$ cat src/rtl/fifo_burst_reader.sv
// Read-side burst engine for the synchronous FIFO: pulls burst_len words and forwards
// them on a valid/ready stream, hiding the FIFO's one-cycle read latency in a 2-entry buffer.
module fifo_burst_reader #(
    parameter int DATA_WIDTH = 8,
    parameter int ADDR_WIDTH = 5,
    parameter int LEN_WIDTH  = ADDR_WIDTH + 1
) (
    input  logic                  clk,
    input  logic                  reset,
    input  logic                  start,
    input  logic [LEN_WIDTH-1:0]  burst_len,
    output logic                  busy,
    output logic                  done,
    output logic                  Read_enable,
    input  logic                  empty,
    input  logic [DATA_WIDTH-1:0] data_out,
    output logic                  m_valid,
    output logic [DATA_WIDTH-1:0] m_data,
    output logic                  m_last,
    input  logic                  m_ready,
    output logic [1:0]            state_dbg
);

    // Stream handshake: a beat transfers on a rising edge where m_valid && m_ready;
    // m_valid, m_data and m_last hold steady while m_valid && !m_ready.
    typedef enum logic [1:0] {IDLE, RUN, FLUSH, DONE} state_t;

    state_t                state, state_nxt;
    logic [LEN_WIDTH-1:0]  remaining;
    logic [LEN_WIDTH-1:0]  to_deliver;
    logic                  inflight;
    logic [1:0]            occ;
    logic [DATA_WIDTH-1:0] buf0;
    logic [DATA_WIDTH-1:0] buf1;
    logic                  pop;
    logic [2:0]            credit_used;

    assign pop         = m_valid && m_ready;
    // Slots that will be held after this edge: buffered words plus the word in flight.
    assign credit_used = {1'b0, occ} + {2'b00, inflight} - {2'b00, pop};

    assign busy      = (state != IDLE);
    assign done      = (state == DONE);
    assign m_valid   = (occ != 2'd0);
    assign m_data    = buf0;
    assign m_last    = m_valid && (to_deliver == LEN_WIDTH'(1));
    assign state_dbg = state;

    always_comb begin
        state_nxt   = state;
        Read_enable = 1'b0;
        unique case (state)
            IDLE: begin
                if (start) begin
                    state_nxt = (burst_len == '0) ? DONE : RUN;
                end
            end
            RUN: begin
                Read_enable = !reset && !empty && (remaining != '0) && (credit_used < 3'd2);
                if (Read_enable && (remaining == LEN_WIDTH'(1))) begin
                    state_nxt = FLUSH;
                end
            end
            FLUSH: begin
                if (pop && (to_deliver == LEN_WIDTH'(1))) begin
                    state_nxt = DONE;
                end
            end
            DONE: begin
                state_nxt = IDLE;
            end
            default: begin
                state_nxt = IDLE;
            end
        endcase
    end

    always_ff @(posedge clk) begin
        if (reset) begin
            state      <= IDLE;
            remaining  <= '0;
            to_deliver <= '0;
            inflight   <= 1'b0;
            occ        <= 2'd0;
            buf0       <= '0;
            buf1       <= '0;
        end else begin
            state    <= state_nxt;
            inflight <= Read_enable;
            if (state == IDLE && start) begin
                remaining  <= burst_len;
                to_deliver <= burst_len;
            end else begin
                if (Read_enable) remaining <= remaining - LEN_WIDTH'(1);
                if (pop)         to_deliver <= to_deliver - LEN_WIDTH'(1);
            end
            // buf0 is the head; a word arriving from the FIFO lands behind whatever survives the pop.
            unique case ({inflight, pop})
                2'b10: begin
                    if (occ == 2'd0) buf0 <= data_out;
                    else             buf1 <= data_out;
                    occ <= occ + 2'd1;
                end
                2'b01: begin
                    buf0 <= buf1;
                    occ  <= occ - 2'd1;
                end
                2'b11: begin
                    if (occ == 2'd1) begin
                        buf0 <= data_out;
                    end else begin
                        buf0 <= buf1;
                        buf1 <= data_out;
                    end
                end
                default: begin
                end
            endcase
        end
    end

endmodule

$ cat config.mk
export PLATFORM = ihp-sg13g2
export DESIGN_NAME = fifo_burst_reader
export DESIGN_NICKNAME = d
export VERILOG_FILES = /design/src/rtl/fifo_burst_reader.sv
export SDC_FILE = /design/constraint.sdc
export NUM_CORES = 1
export LEC_CHECK = 0
export BUFFER_PORTS_ARGS = -buffer_cell sg13g2_buf_4
export CAP_MARGIN = 20
export CORE_UTILIZATION = 40
export DETAILED_ROUTE_END_ITERATION = 7
export PLACE_DENSITY = 0.63
export SLEW_MARGIN = 20
export SYNTH_ARGS = -nofsm -noshare
export SYNTH_HDL_FRONTEND = slang
export SYNTH_SLANG_ARGS = --single-unit
$ cat constraint.sdc
create_clock -name clk -period 2 [get_ports clk]
set_input_delay 0 -clock clk [delete_from_list [all_inputs] [get_ports clk]]
set_output_delay 0 -clock clk [all_outputs]
set_load 0.02 [all_outputs]
### Word level (Yosys, flattened, before mapping)

Cells that the tools add are included.

| word-level totals | value |
|---|---|
| bits in registers | 33 |
| bits of input ports | 19 |
| logic and storage cells | 70 |

| cells by class | value |
|---|---|
| add/sub/neg operators | 6 |
| order comparisons | 1 |
| eq/ne operators | 15 |
| mux-type cells | 17 |
| reduce and logical (&&, ||, !) cells | 24 |

Operators with widths:

| cell | count |
|---|---|
| $mux W8 | 4 |
| $mux W6 | 4 |
| $pmux W8 S3 | 1 |
| $pmux W8 S2 | 1 |
| $eq A6 B1 Y1 const B | 2 |
| $ne A2 B2 Y1 const B | 6 |
| $reduce_bool A2 Y1 | 6 |
| $sub A6 B1 Y6 const B | 2 |
| $eq A2 B2 Y1 const B | 4 |
| $logic_and A1 B1 Y1 | 8 |
| $mux W2 | 4 |
| $pmux W2 S4 | 1 |
| $eq A2 B1 Y1 const B | 3 |
| $logic_not A6 Y1 | 1 |
| $reduce_and A3 Y1 | 2 |
| $reduce_bool A6 Y1 | 1 |
| $logic_not A2 Y1 | 2 |
| $pmux W2 S2 | 1 |
| $add A2 B1 Y3 | 1 |
| $lt A3 B2 Y1 const B | 1 |
| $reduce_bool A3 Y1 | 1 |
| $sub A3 B1 Y3 | 1 |
| $add A2 B1 Y2 const B | 1 |
| $logic_not A1 Y1 | 2 |
| 3 further kinds | 3 |

### Logic depth before layout (Yosys ltp)

Gate-level depths: netlist of run 1.

| depth | value |
|---|---|
| depth in word-level cells | 8 |
| mapped depth | 7 |
| depth with buffers taken out | 5 |

### Worst setup path after synthesis of run 1

Ideal clock, no wire load.

| path | value |
|---|---|
| path type | reg-to-reg |
| start point | register inflight |
| end point | register remaining[5] |
| library setup time | 0.127 ns |
| arrival | 1.033 ns |
| required time | 1.873 ns |
| setup slack | 0.841 ns |
| stages on the path, launching flop included | 7 |
| buffers on the path | 1 |
| path through | dfrbpq_1 -> nor2b_1 -> or4_1 -> a221oi_1 -> buf_2 -> mux2_1 -> o21ai_1 |

| between the ends | value |
|---|---|
| word-level cells in the longest chain between the ends | 6 |

Ends and longest elaborated chain:

| what | line | RTL |
|---|---|---|
| start, declared | 31 | `logic inflight;` |
| start signal, assigned | 89 | `inflight <= Read_enable;` |
| $add A2 B1 Y3 | 40 | `assign credit_used = {1'b0, occ} + {2'b00, inflight} - {2'b00, pop};` |
| $sub A3 B1 Y3 | 40 |  |
| $lt A3 B2 Y1 | 59 | `Read_enable = !reset && !empty && (remaining != '0) && (credit_used < 3'd2);` |
| $logic_and A1 B1 Y1 | 59 |  |
| $mux W1 | 52 | `unique case (state)` |
| via Read_enable | 14 | `output logic Read_enable,` |
| $reduce_bool A2 Y1 (no line) | - |  |
| end signal, assigned | 91 | `remaining <= burst_len;` |
| end signal, assigned | 94 | `if (Read_enable) remaining <= remaining - LEN_WIDTH'(1);` |
| end, declared | 29 | `logic [LEN_WIDTH-1:0] remaining;` |

The timed path passes the listed nets, and every way through them passes these cells.
A chain may end at the register's enable or synchronous reset.

### Worst setup path after layout of run 1

| path | value |
|---|---|
| start point | register inflight |
| end point | output port Read_enable |

| between the ends | value |
|---|---|
| word-level cells in the longest chain between the ends | 5 |

Ends and longest elaborated chain:

| what | line |
|---|---|
| $add A2 B1 Y3 | 40 |
| $sub A3 B1 Y3 | 40 |
| $lt A3 B2 Y1 | 59 |
| $logic_and A1 B1 Y1 | 59 |
| $mux W1 | 52 |
| end, declared | 14 |

Every way passes these cells.

==> results of run 1 <==
==> sequential cells by signal, summed over array words and instances, names as in the netlist <==
signal and count:
occ 2, remaining 6, m_data 8, state_dbg 2, buf1 8, to_deliver 6
inflight 1
==> Yosys cell counts <==
library cell  count  area share [%]
nor2b_1           7             1.9
mux2_1            9             4.9
and3_1            3             1.1
or3_1             1            0.38
buf_1             8             1.7
nor4_2            1            0.65
nand4_1           1            0.32
or4_1             2            0.86
nor4_1            5             1.6
inv_1             9             1.5
nand3b_1          4             1.5
xnor2_1           5             2.2
and2_1            3            0.81
buf_8             1            0.70
buf_2             2            0.54
nand2b_1          2            0.54
a21o_1            4             1.5
a22oi_1           1            0.32
o21ai_1          13             3.5
nand3_1           3            0.81
nand2_1          27             5.8
tiehi             1            0.22
a21oi_1          22             5.9
xor2_1            2            0.86
nor3_1           13             3.5
dfrbpq_1         33              48
or2_1             1            0.27
a221oi_1          4             1.7
nor2_1           29             6.3
==> power breakdown <==
group | internal [mW] | switching, mW
clock | 0.175 | 0.170
sequential | 0.947 | 0.0230
combinational | 0.102 | 0.105
==> layout make-up <==
class	instances	area share, %
clock inverter	7	0.865
sequential	33	36.7
tie	33	5.44
multi-input combinational	162	36.1
timing repair buffer	54	16.8
clock buffer	9	2.97
inverter	9	1.11
==> kinds of logic (layout without fill, tap and decap cells) <==
| group | count (synthesis) | count (layout) |
|---|---|---|
| flops | 33 | 33 |
| buf+inv | 20 | 79 |
| mux | 9 | 9 |
| xor+xnor | 7 | 7 |
| simple gates | 102 | 102 |
| other cells | 1 | 33 |
| compound gates | 44 | 44 |
==> cell usage in the layout (no fill, tap or decap), drive strengths merged, types with 6 or more instances in the layout <==
cell type / netlist / layout
nor4: 6 / 6
dfrbpq: 33 / 33
nand2: 27 / 27
o21ai: 13 / 13
tiehi: 1 / 33
nor2b: 7 / 7
a21oi: 22 / 22
nor3: 13 / 13
inv: 9 / 16
buf: 11 / 51
dlygate4sd3: 0 / 12
nor2: 29 / 29
mux2: 9 / 9
==> final timing paths <==
path | start | end | slack, ns | cells past startpoint
hold reg to reg | buf1[1] | buf1[1] | 0.30 | 2
hold / removal | burst_len[0] | to_deliver[0] | 0.02 | 3
setup reg to reg | inflight | remaining[5] | 0.63 | 5
setup / recovery | inflight | Read_enable | 0.63 | 4
==> worst register-to-register path, stage by stage (launching register included) <==
cell and delay (ns):
dfrbpq_1 0.24, nor2b_1 0.11, or4_1 0.21, a221oi_1 0.37
mux2_1 0.24, o21ai_1 0.07
==> layer usage <==
metal / up-vias / track usage (%)
Metal3: 19 / 9.54
Metal5: - / 0
Metal4: 0 / 0
Metal1: 909 / -
Metal2: 747 / 14.8
==> stage by stage <==
step | setup slack (ns) | hold WS, ns | instances | power (mW) | util [%]
2_1_floorplan | 0.841 | 0.0956 | 248 | 1.09 | -
3_3_place_gp | 0.665 | 0.164 | 279 | 1.17 | 50.9
3_5_place_dp | 0.645 | 0.165 | 279 | 1.17 | 50.9
4_1_cts | 0.614 | 0.0106 | 307 | 1.54 | 55.5
5_1_grt | 0.494 | 0.0255 | 307 | 1.60 | 55.5
6_report | 0.626 | 0.0243 | 307 | 1.52 | 55.5
==> results.py, run 1 <==
metrics = {
    "critical_path": {
        "max_stage_delay_ns": 0.37,
        "worstSetupPathType": "reg -> out",
        "cp_data_required_time_ns": 2.00,
        "start_kind": "flop",
        "cp-end-kind": "primary output",
        "cp_cell_sequence": "nor2b_1 > or4_1 > a221oi_1 > buf_4",
        "worst-path-buf-inv": 1,
        "critPathTopFamily": "compound AO/OA/AOI/OAI gates",
        "cp_max_fo": 8,
        "crit_arrival_ns": 1.37,
        "cp_slowest_cell": "a221oi_1",
    },
    "synthesis": {
        "synth-compound-area-share_pct": 13.0,
        "muxShareOfSynthArea_pct": 4.86,
        "synthXorXnorAreaFrac_pct": 3.02,
        "synth-seq-cells": 33,
        "ys_types": 29,
        "yosysWarnings": 1,
        "synth_comb_area_leader": "simple AND/OR/NAND/NOR gates",
        "syn-cell-area_sq_um": 3360,
        "syn_area_per_cell_sq_um": 15.6,
        "synthSimpleGateAreaFrac_pct": 26.4,
        "syn_inst": 216,
        "synth-seq-area-share_pct": 48.1,
    },
    "cts": {
        "cts_root_buf": "buf_4",
        "cts_setup_buffers": 0,
        "clk_pin_slew_worst_paths_ns": 0.04,
        "h-tree-depth": 3,
        "holdBufCountCts": 12,
        "clk_latency_ns": 0.22,
        "clkSinkCount": 33,
        "clock_path_buffers": 2,
        "cts_tree": "done",
        "post_cts_resized": 0,
        "numCtsBuffers": 9,
    },
    "detailed_routing": {
        "vias": 1675,
        "drt-total-wl_um": 6370,
        "drc_errors": 0,
        "wl_per_cell_um": 20.8,
        "top_layer": "Metal4",
        "dr.first_iter.drc_count": 76,
        "first_pass_iters": 4,
        "metal2Wirelength_um": 3350,
        "routed_via_density": 5.46,
        "routed-wl-metal4_um": 88,
        "antenna_left": 0,
        "metal3_length_um": 2940,
    },
    "die": {
        "dieArea_sq_um": 16000,
        "die_w_um": 127,
        "ioPinCount": 34,
        "dieHeight_um": 127,
        "coreArea_sq_um": 7930,
        "rows": 23,
        "n_tap_cell": 0,
        "start_util_pct": 42.4,
    },
    "global_route": {
        "antenna_found_initial": 0,
        "grt_first_pass_wirelength_um": 10400,
        "grt_max_degree": 9,
        "grt_overflow": 0,
        "grt_usage_pct": 5.92,
        "grt_pass1_vias": 1779,
    },
    "timing": {
        "setup_violations": 0,
        "finClkSkew_ns": 0.00544,
        "max-slew-margin-rel_pct": 84.1,
        "slew_viol_final": 0,
        "max_freq_mhz": 728,
        "fin_crit_ns": 1.37,
        "worstMarginPinSlew_ns": 0.399,
        "post-route-period-util_pct": 68.7,
        "fanout_violations": 0,
        "final.setup.tns_ns": 0,
        "hold_viol_final": 0,
        "grt_setup_unrepaired": "no",
    },
    "cells_and_area": {
        "nFillCells": 473,
        "syn2layout_area_growth_pct": 31.0,
        "multi_input_area_sq_um": 1590,
        "insertedDiodeCount": 0,
        "stdcell_area_sq_um": 4400,
        "regArea_sq_um": 1620,
        "fin_nets": 321,
        "drive_above_1_share_pct": 14.0,
    },
    "placement": {
        "dpl.hpwl_um": 4860,
        "portBuffers": 33,
        "place.gp.congestion": 0.455,
        "placedInstanceArea_sq_um": 4040,
    },
    "power_and_ir_drop": {
        "powerDensity_nw_per_um2": 346,
        "p_leak_nw": 238,
        "ir_drop_mv": 4.13,
    },
    "worst_hold_path": {
        "hp-class": "in -> reg",
    },
    "run": {
        "drv_cap": 0,
    },
    "run_status": {
        "status": "complete, no violations",
    },
}
Power figures use the tool's default switching activity.
==> run 2, diff against run 1 <==
==> constraint.sdc (replaced) <==
create_clock -name clk -period 1.35 [get_ports clk]
set_input_delay 0 -clock clk [delete_from_list [all_inputs] [get_ports clk]]
set_output_delay 0 -clock clk [all_outputs]
set_load 0.02 [all_outputs]
==> results.py, run 2 (synthesis results as in run 1) <==
metrics = {
    "run_status": {
        "status": "complete, no violations",
    },
    "timing": {
        "holdWs_ns": 0.0448,
        "slew_viol_final": 0,
        "fanout_violations": 0,
        "finClkSkew_ns": 0.00507,
        "final.setup.tns_ns": 0,
        "grt_setup_unrepaired": "no",
        "fin_crit_ns": 1.23,
        "post-route-period-util_pct": 91.1,
        "max-slew-margin-rel_pct": 89.1,
        "hold_viol_final": 0,
        "worstMarginPinSlew_ns": 0.273,
        "setup_violations": 0,
        "max_freq_mhz": 813,
    },
    "global_route": {
        "grt_pass1_vias": 1744,
        "grt_first_pass_wirelength_um": 10300,
        "grt_max_degree": 9,
        "antenna_found_initial": 0,
        "grt_overflow": 0,
        "grt_usage_pct": 5.86,
    },
    "die": {
        "ioPinCount": 34,
        "rows": 23,
        "n_tap_cell": 0,
        "dieArea_sq_um": 16000,
        "start_util_pct": 42.4,
        "die_w_um": 127,
        "coreArea_sq_um": 7930,
        "dieHeight_um": 127,
    },
    "critical_path": {
        "start_kind": "flop",
        "crit_path_end": "Read_enable",
        "crit_path_start": "occ[0]",
        "rrSetupSlack_ns": 0.15,
        "worstSetupPathType": "reg -> out",
        "crit_arrival_ns": 1.23,
        "regToRegStartpoint": "occ[1]",
        "worstReg2RegEnd": "to_deliver[4]",
        "cp_max_fo": 7,
        "cp_data_required_time_ns": 1.35,
        "cp-end-kind": "primary output",
        "reg2reg_depth": 6,
    },
    "detailed_routing": {
        "drt-total-wl_um": 6390,
        "wl_per_cell_um": 20.4,
        "vias": 1693,
        "first_pass_iters": 4,
        "antenna_left": 0,
        "dr.first_iter.drc_count": 88,
        "drc_errors": 0,
        "routed_via_density": 5.39,
    },
    "cells_and_area": {
        "nFillCells": 473,
        "insertedDiodeCount": 0,
        "drive_above_1_share_pct": 14.3,
        "layout_common_cells": "buf_4 (42), dfrbpq_1 (33), tiehi (33)",
        "mostFrequentLayoutCell": "buf_4",
        "fin_nets": 328,
        "stdcell_area_sq_um": 4460,
        "syn2layout_area_growth_pct": 32.6,
    },
    "cts": {
        "clk_pin_slew_worst_paths_ns": 0.04,
        "cts_root_buf": "buf_4",
        "h-tree-depth": 3,
        "clk_latency_ns": 0.22,
        "numCtsBuffers": 9,
        "cts_setup_buffers": 0,
        "cts_tree": "done",
        "clock_path_buffers": 2,
        "clkSinkCount": 33,
    },
    "placement": {
        "dpl.hpwl_um": 4880,
        "place.gp.congestion": 0.455,
        "portBuffers": 33,
        "placedInstanceArea_sq_um": 4090,
    },
    "power_and_ir_drop": {
        "ir_drop_mv": 6.96,
        "comb_power_share_pct": 13.9,
        "p_seq_share_pct": 63.7,
        "powerDensity_nw_per_um2": 505,
        "p_int_mw": 1.82,
        "p_sw_mw": 0.436,
        "p_clk_share_pct": 22.4,
        "p_sw_share_pct": 19.4,
        "p_leak_nw": 235,
    },
    "run": {
        "drv_cap": 0,
    },
    "worst_hold_path": {
        "hp-class": "in -> reg",
    },
}
run 2: cell count changes in the layout (fill, tap and decap cells not counted), sizes merged:
cell | previous run | this run
buf | 51 | 58
run 2: how the worst min path moves through the flow:
stage / start / to / slack (ns) / cells past startpoint
floorplan: burst_len[5] / remaining[5] / 0.1 / 2
global placement: data_out[6] / buf1[6] / 0.18 / 3
detailed placement: data_out[6] / buf1[6] / 0.18 / 3
CTS: burst_len[4] / to_deliver[4] / 0.001 / 3
global route: burst_len[3] / to_deliver[3] / 0.05 / 3
finish: burst_len[0] / to_deliver[0] / 0.04 / 3
run 2: area by class of cell:
type / instances / area (sq um) / area share (%)
inverter: 9 / 49.0 / 1.10
sequential: 33 / 1620 / 36.3
timing repair buffer: 61 / 795 / 17.8
clock buffer: 9 / 131 / 2.93
tie: 33 / 240 / 5.37
clock inverter: 7 / 38.1 / 0.855
multi-input combinational: 162 / 1590 / 35.7
run 2: what timing repair did:
| item | CTS | global route |
|---|---|---|
| hold endpoints to repair | 10 | 2 |
| setup endpoints to repair | 0 | 1 |
| resized for setup | 0 | 1 |
| hold buffers | 10 | 2 |
run 2: worst max-delay path, cell delays in order, from the launching register on:
cell	delay [ns]
dfrbpq_1	0.22
or3_1	0.16
a21o_1	0.15
a221oi_1	0.22
buf_2	0.15
buf_4	0.11
run 2: per-stage QoR:
stage | util, % | instances | power [mW] | worst slack (ns)
2_1_floorplan | - | 248 | 1.62 | 0.191
3_3_place_gp | 51.6 | 286 | 1.74 | 0.144
3_5_place_dp | 51.6 | 286 | 1.74 | 0.137
4_1_cts | 55.8 | 312 | 2.26 | 0.0833
5_1_grt | 56.2 | 314 | 2.35 | 0.00806
6_report | 56.2 | 314 | 2.25 | 0.120
run 2: power groups by stage:
stage	sequential (mW)	combinational, mW	clock (mW)
final	1.44	0.312	0.505
after global routing	1.44	0.351	0.558
after CTS	1.44	0.309	0.520
after detailed placement	1.45	0.290	0
after global placement	1.45	0.289	0
after floorplan	1.46	0.162	0
run 2: per-layer routing:
| metal | routed length, um | GRT usage, % | vias up |
|---|---|---|---|
| Metal5 | 0 | 0 | - |
| Metal4 | 61 | 0 | 0 |
| Metal3 | 2890 | 9.40 | 12 |
| Metal2 | 3440 | 14.6 | 753 |
| Metal1 | - | - | 928 |
==> run 3, diff against run 2 <==
--- a/config.mk
+++ b/config.mk
@@ -7,9 +7,10 @@
 export LEC_CHECK = 0
 export BUFFER_PORTS_ARGS = -buffer_cell sg13g2_buf_4
 export CAP_MARGIN = 20
-export CORE_UTILIZATION = 40
+export CORE_MARGIN = 20
+export CORE_UTILIZATION = 56
 export DETAILED_ROUTE_END_ITERATION = 7
-export PLACE_DENSITY = 0.63
+export PLACE_DENSITY = 0.83
 export SLEW_MARGIN = 20
 export SYNTH_ARGS = -nofsm -noshare
 export SYNTH_HDL_FRONTEND = slang
==> results.py, run 3 (synthesis results as in run 1) <==
metrics = {
    "worst_hold_path": {
        "hp-class": "in -> reg",
        "holdPathStages": 3,
    },
    "detailed_routing": {
        "vias": 1684,
        "dr.first_iter.drc_count": 74,
        "routed_via_density": 5.43,
        "drt-total-wl_um": 6430,
        "metal2Wirelength_um": 3510,
        "wl_per_cell_um": 20.7,
        "antenna_left": 0,
        "metal3_length_um": 2820,
        "routed-wl-metal4_um": 99,
        "first_pass_iters": 4,
        "drc_errors": 0,
    },
    "cells_and_area": {
        "nFillCells": 247,
        "post-route-util_pct": 79.8,
        "fin_nets": 324,
        "stdcell_count": 310,
        "layout_common_cells": "buf_4 (42), dfrbpq_1 (33), tiehi (33)",
        "multi_input_area_sq_um": 1590,
        "stdcell_area_sq_um": 4430,
        "regArea_sq_um": 1620,
        "drive_above_1_share_pct": 14.5,
        "insertedDiodeCount": 0,
        "syn2layout_area_growth_pct": 31.7,
        "mostFrequentLayoutCell": "buf_4",
    },
    "cts": {
        "cts_root_buf": "buf_4",
        "cts_tree": "done",
        "cts_setup_buffers": 0,
        "clock_path_buffers": 2,
        "clk_latency_ns": 0.23,
        "clkSinkCount": 33,
        "h-tree-depth": 3,
        "numCtsBuffers": 9,
        "clk_pin_slew_worst_paths_ns": 0.04,
    },
    "timing": {
        "holdWs_ns": 0.0151,
        "max_freq_mhz": 803,
        "finClkSkew_ns": 0.00611,
        "max-slew-margin-rel_pct": 85.1,
        "worstMarginPinSlew_ns": 0.373,
        "slew_viol_final": 0,
        "final.setup.tns_ns": 0,
        "grt_setup_unrepaired": "no",
        "post-route-period-util_pct": 92.3,
        "layout_setup_ws_ns": 0.104,
        "setup_violations": 0,
        "fin_crit_ns": 1.25,
        "hold_viol_final": 0,
        "fanout_violations": 0,
    },
    "critical_path": {
        "worst-path-buf-inv": 1,
        "critPathTopFamily": "simple AND/OR/NAND/NOR gates",
        "start_kind": "flop",
        "crit_arrival_ns": 1.35,
        "worst-path-stages": 6,
        "worstSetupPathType": "reg -> reg",
        "cp_data_required_time_ns": 1.45,
        "cp-end-kind": "flop",
        "reg2reg_depth": 6,
        "cp_max_fo": 8,
        "max_stage_delay_ns": 0.25,
        "cp_cell_sequence": "buf_2 > o21ai_1 > nor4_2 > nor2b_1 > xnor2_1 > a21oi_1",
        "cp_slowest_cell": "dfrbpq_1",
    },
    "power_and_ir_drop": {
        "p_leak_nw": 95.9,
        "ir_drop_mv": 3.02,
        "powerDensity_nw_per_um2": 510,
        "fin_total_pwr_mw": 2.26,
    },
    "die": {
        "start_util_pct": 60.6,
        "ioPinCount": 34,
        "die_w_um": 117,
        "coreArea_sq_um": 5550,
        "dieArea_sq_um": 13800,
        "rows": 19,
        "n_tap_cell": 0,
        "dieHeight_um": 117,
    },
    "global_route": {
        "antenna_found_initial": 0,
        "grt_overflow": 0,
        "grt_max_degree": 9,
        "grt_usage_pct": 6.69,
        "grt_first_pass_wirelength_um": 10200,
        "grt_pass1_vias": 1750,
    },
    "run_status": {
        "status": "complete, no violations",
    },
    "placement": {
        "place_ws_ns": 0.133,
        "placedInstanceArea_sq_um": 4060,
        "place.gp.congestion": 0.473,
        "dpl.hpwl_um": 4940,
        "place_inst": 282,
        "portBuffers": 33,
    },
    "run": {
        "drv_cap": 0,
    },
}
[run 3: report_power, final]
part	switching [mW]	total (mW)	internal [mW]
Sequential	0.0345	1.44	1.40
Clock	0.250	0.510	0.260
Combinational	0.159	0.311	0.152
[run 3: worst register-to-register path: cells and delay by family, from the launching register on]
family	cells	stage delay [ns]
simple gates	2	0.37
compound gates	2	0.26
flops	1	0.25
buf+inv	1	0.13
xor+xnor	1	0.11
[run 3: what timing repair did]
| item | in CTS | in global routing |
|---|---|---|
| endpoints found under the setup margin | 0 | 3 |
| gates resized for setup | 0 | 1 |
| endpoints found under the hold margin | 12 | 1 |
| hold buffers | 11 | 1 |
[run 3: final timing paths]
path | slack, ns | start | to
hold reg to reg | 0.30 | buf1[0] | buf1[0]
hold / removal | 0.02 | burst_len[0] | to_deliver[0]
setup / recovery | 0.10 | occ[1] | to_deliver[4]
setup reg to reg | 0.10 | occ[1] | to_deliver[4]
[run 3: layout make-up]
cell class / count / area share [%]
inverters: 9 / 1.11
clock buffers: 9 / 2.95
repair buffers: 57 / 17.3
clock inverters: 7 / 0.860
flip-flops and latches: 33 / 36.5
multi-input cells: 162 / 35.9
tie cells: 33 / 5.41
[run 3: metal layers]
metal   track usage (%)  share of wire (%)  vias to the layer above
Metal5                0                  0                        -
Metal4           0.0685                1.5                        0
Metal3             10.4                 44                       25
Metal2             17.2                 55                      740
Metal1                -                  -                      919
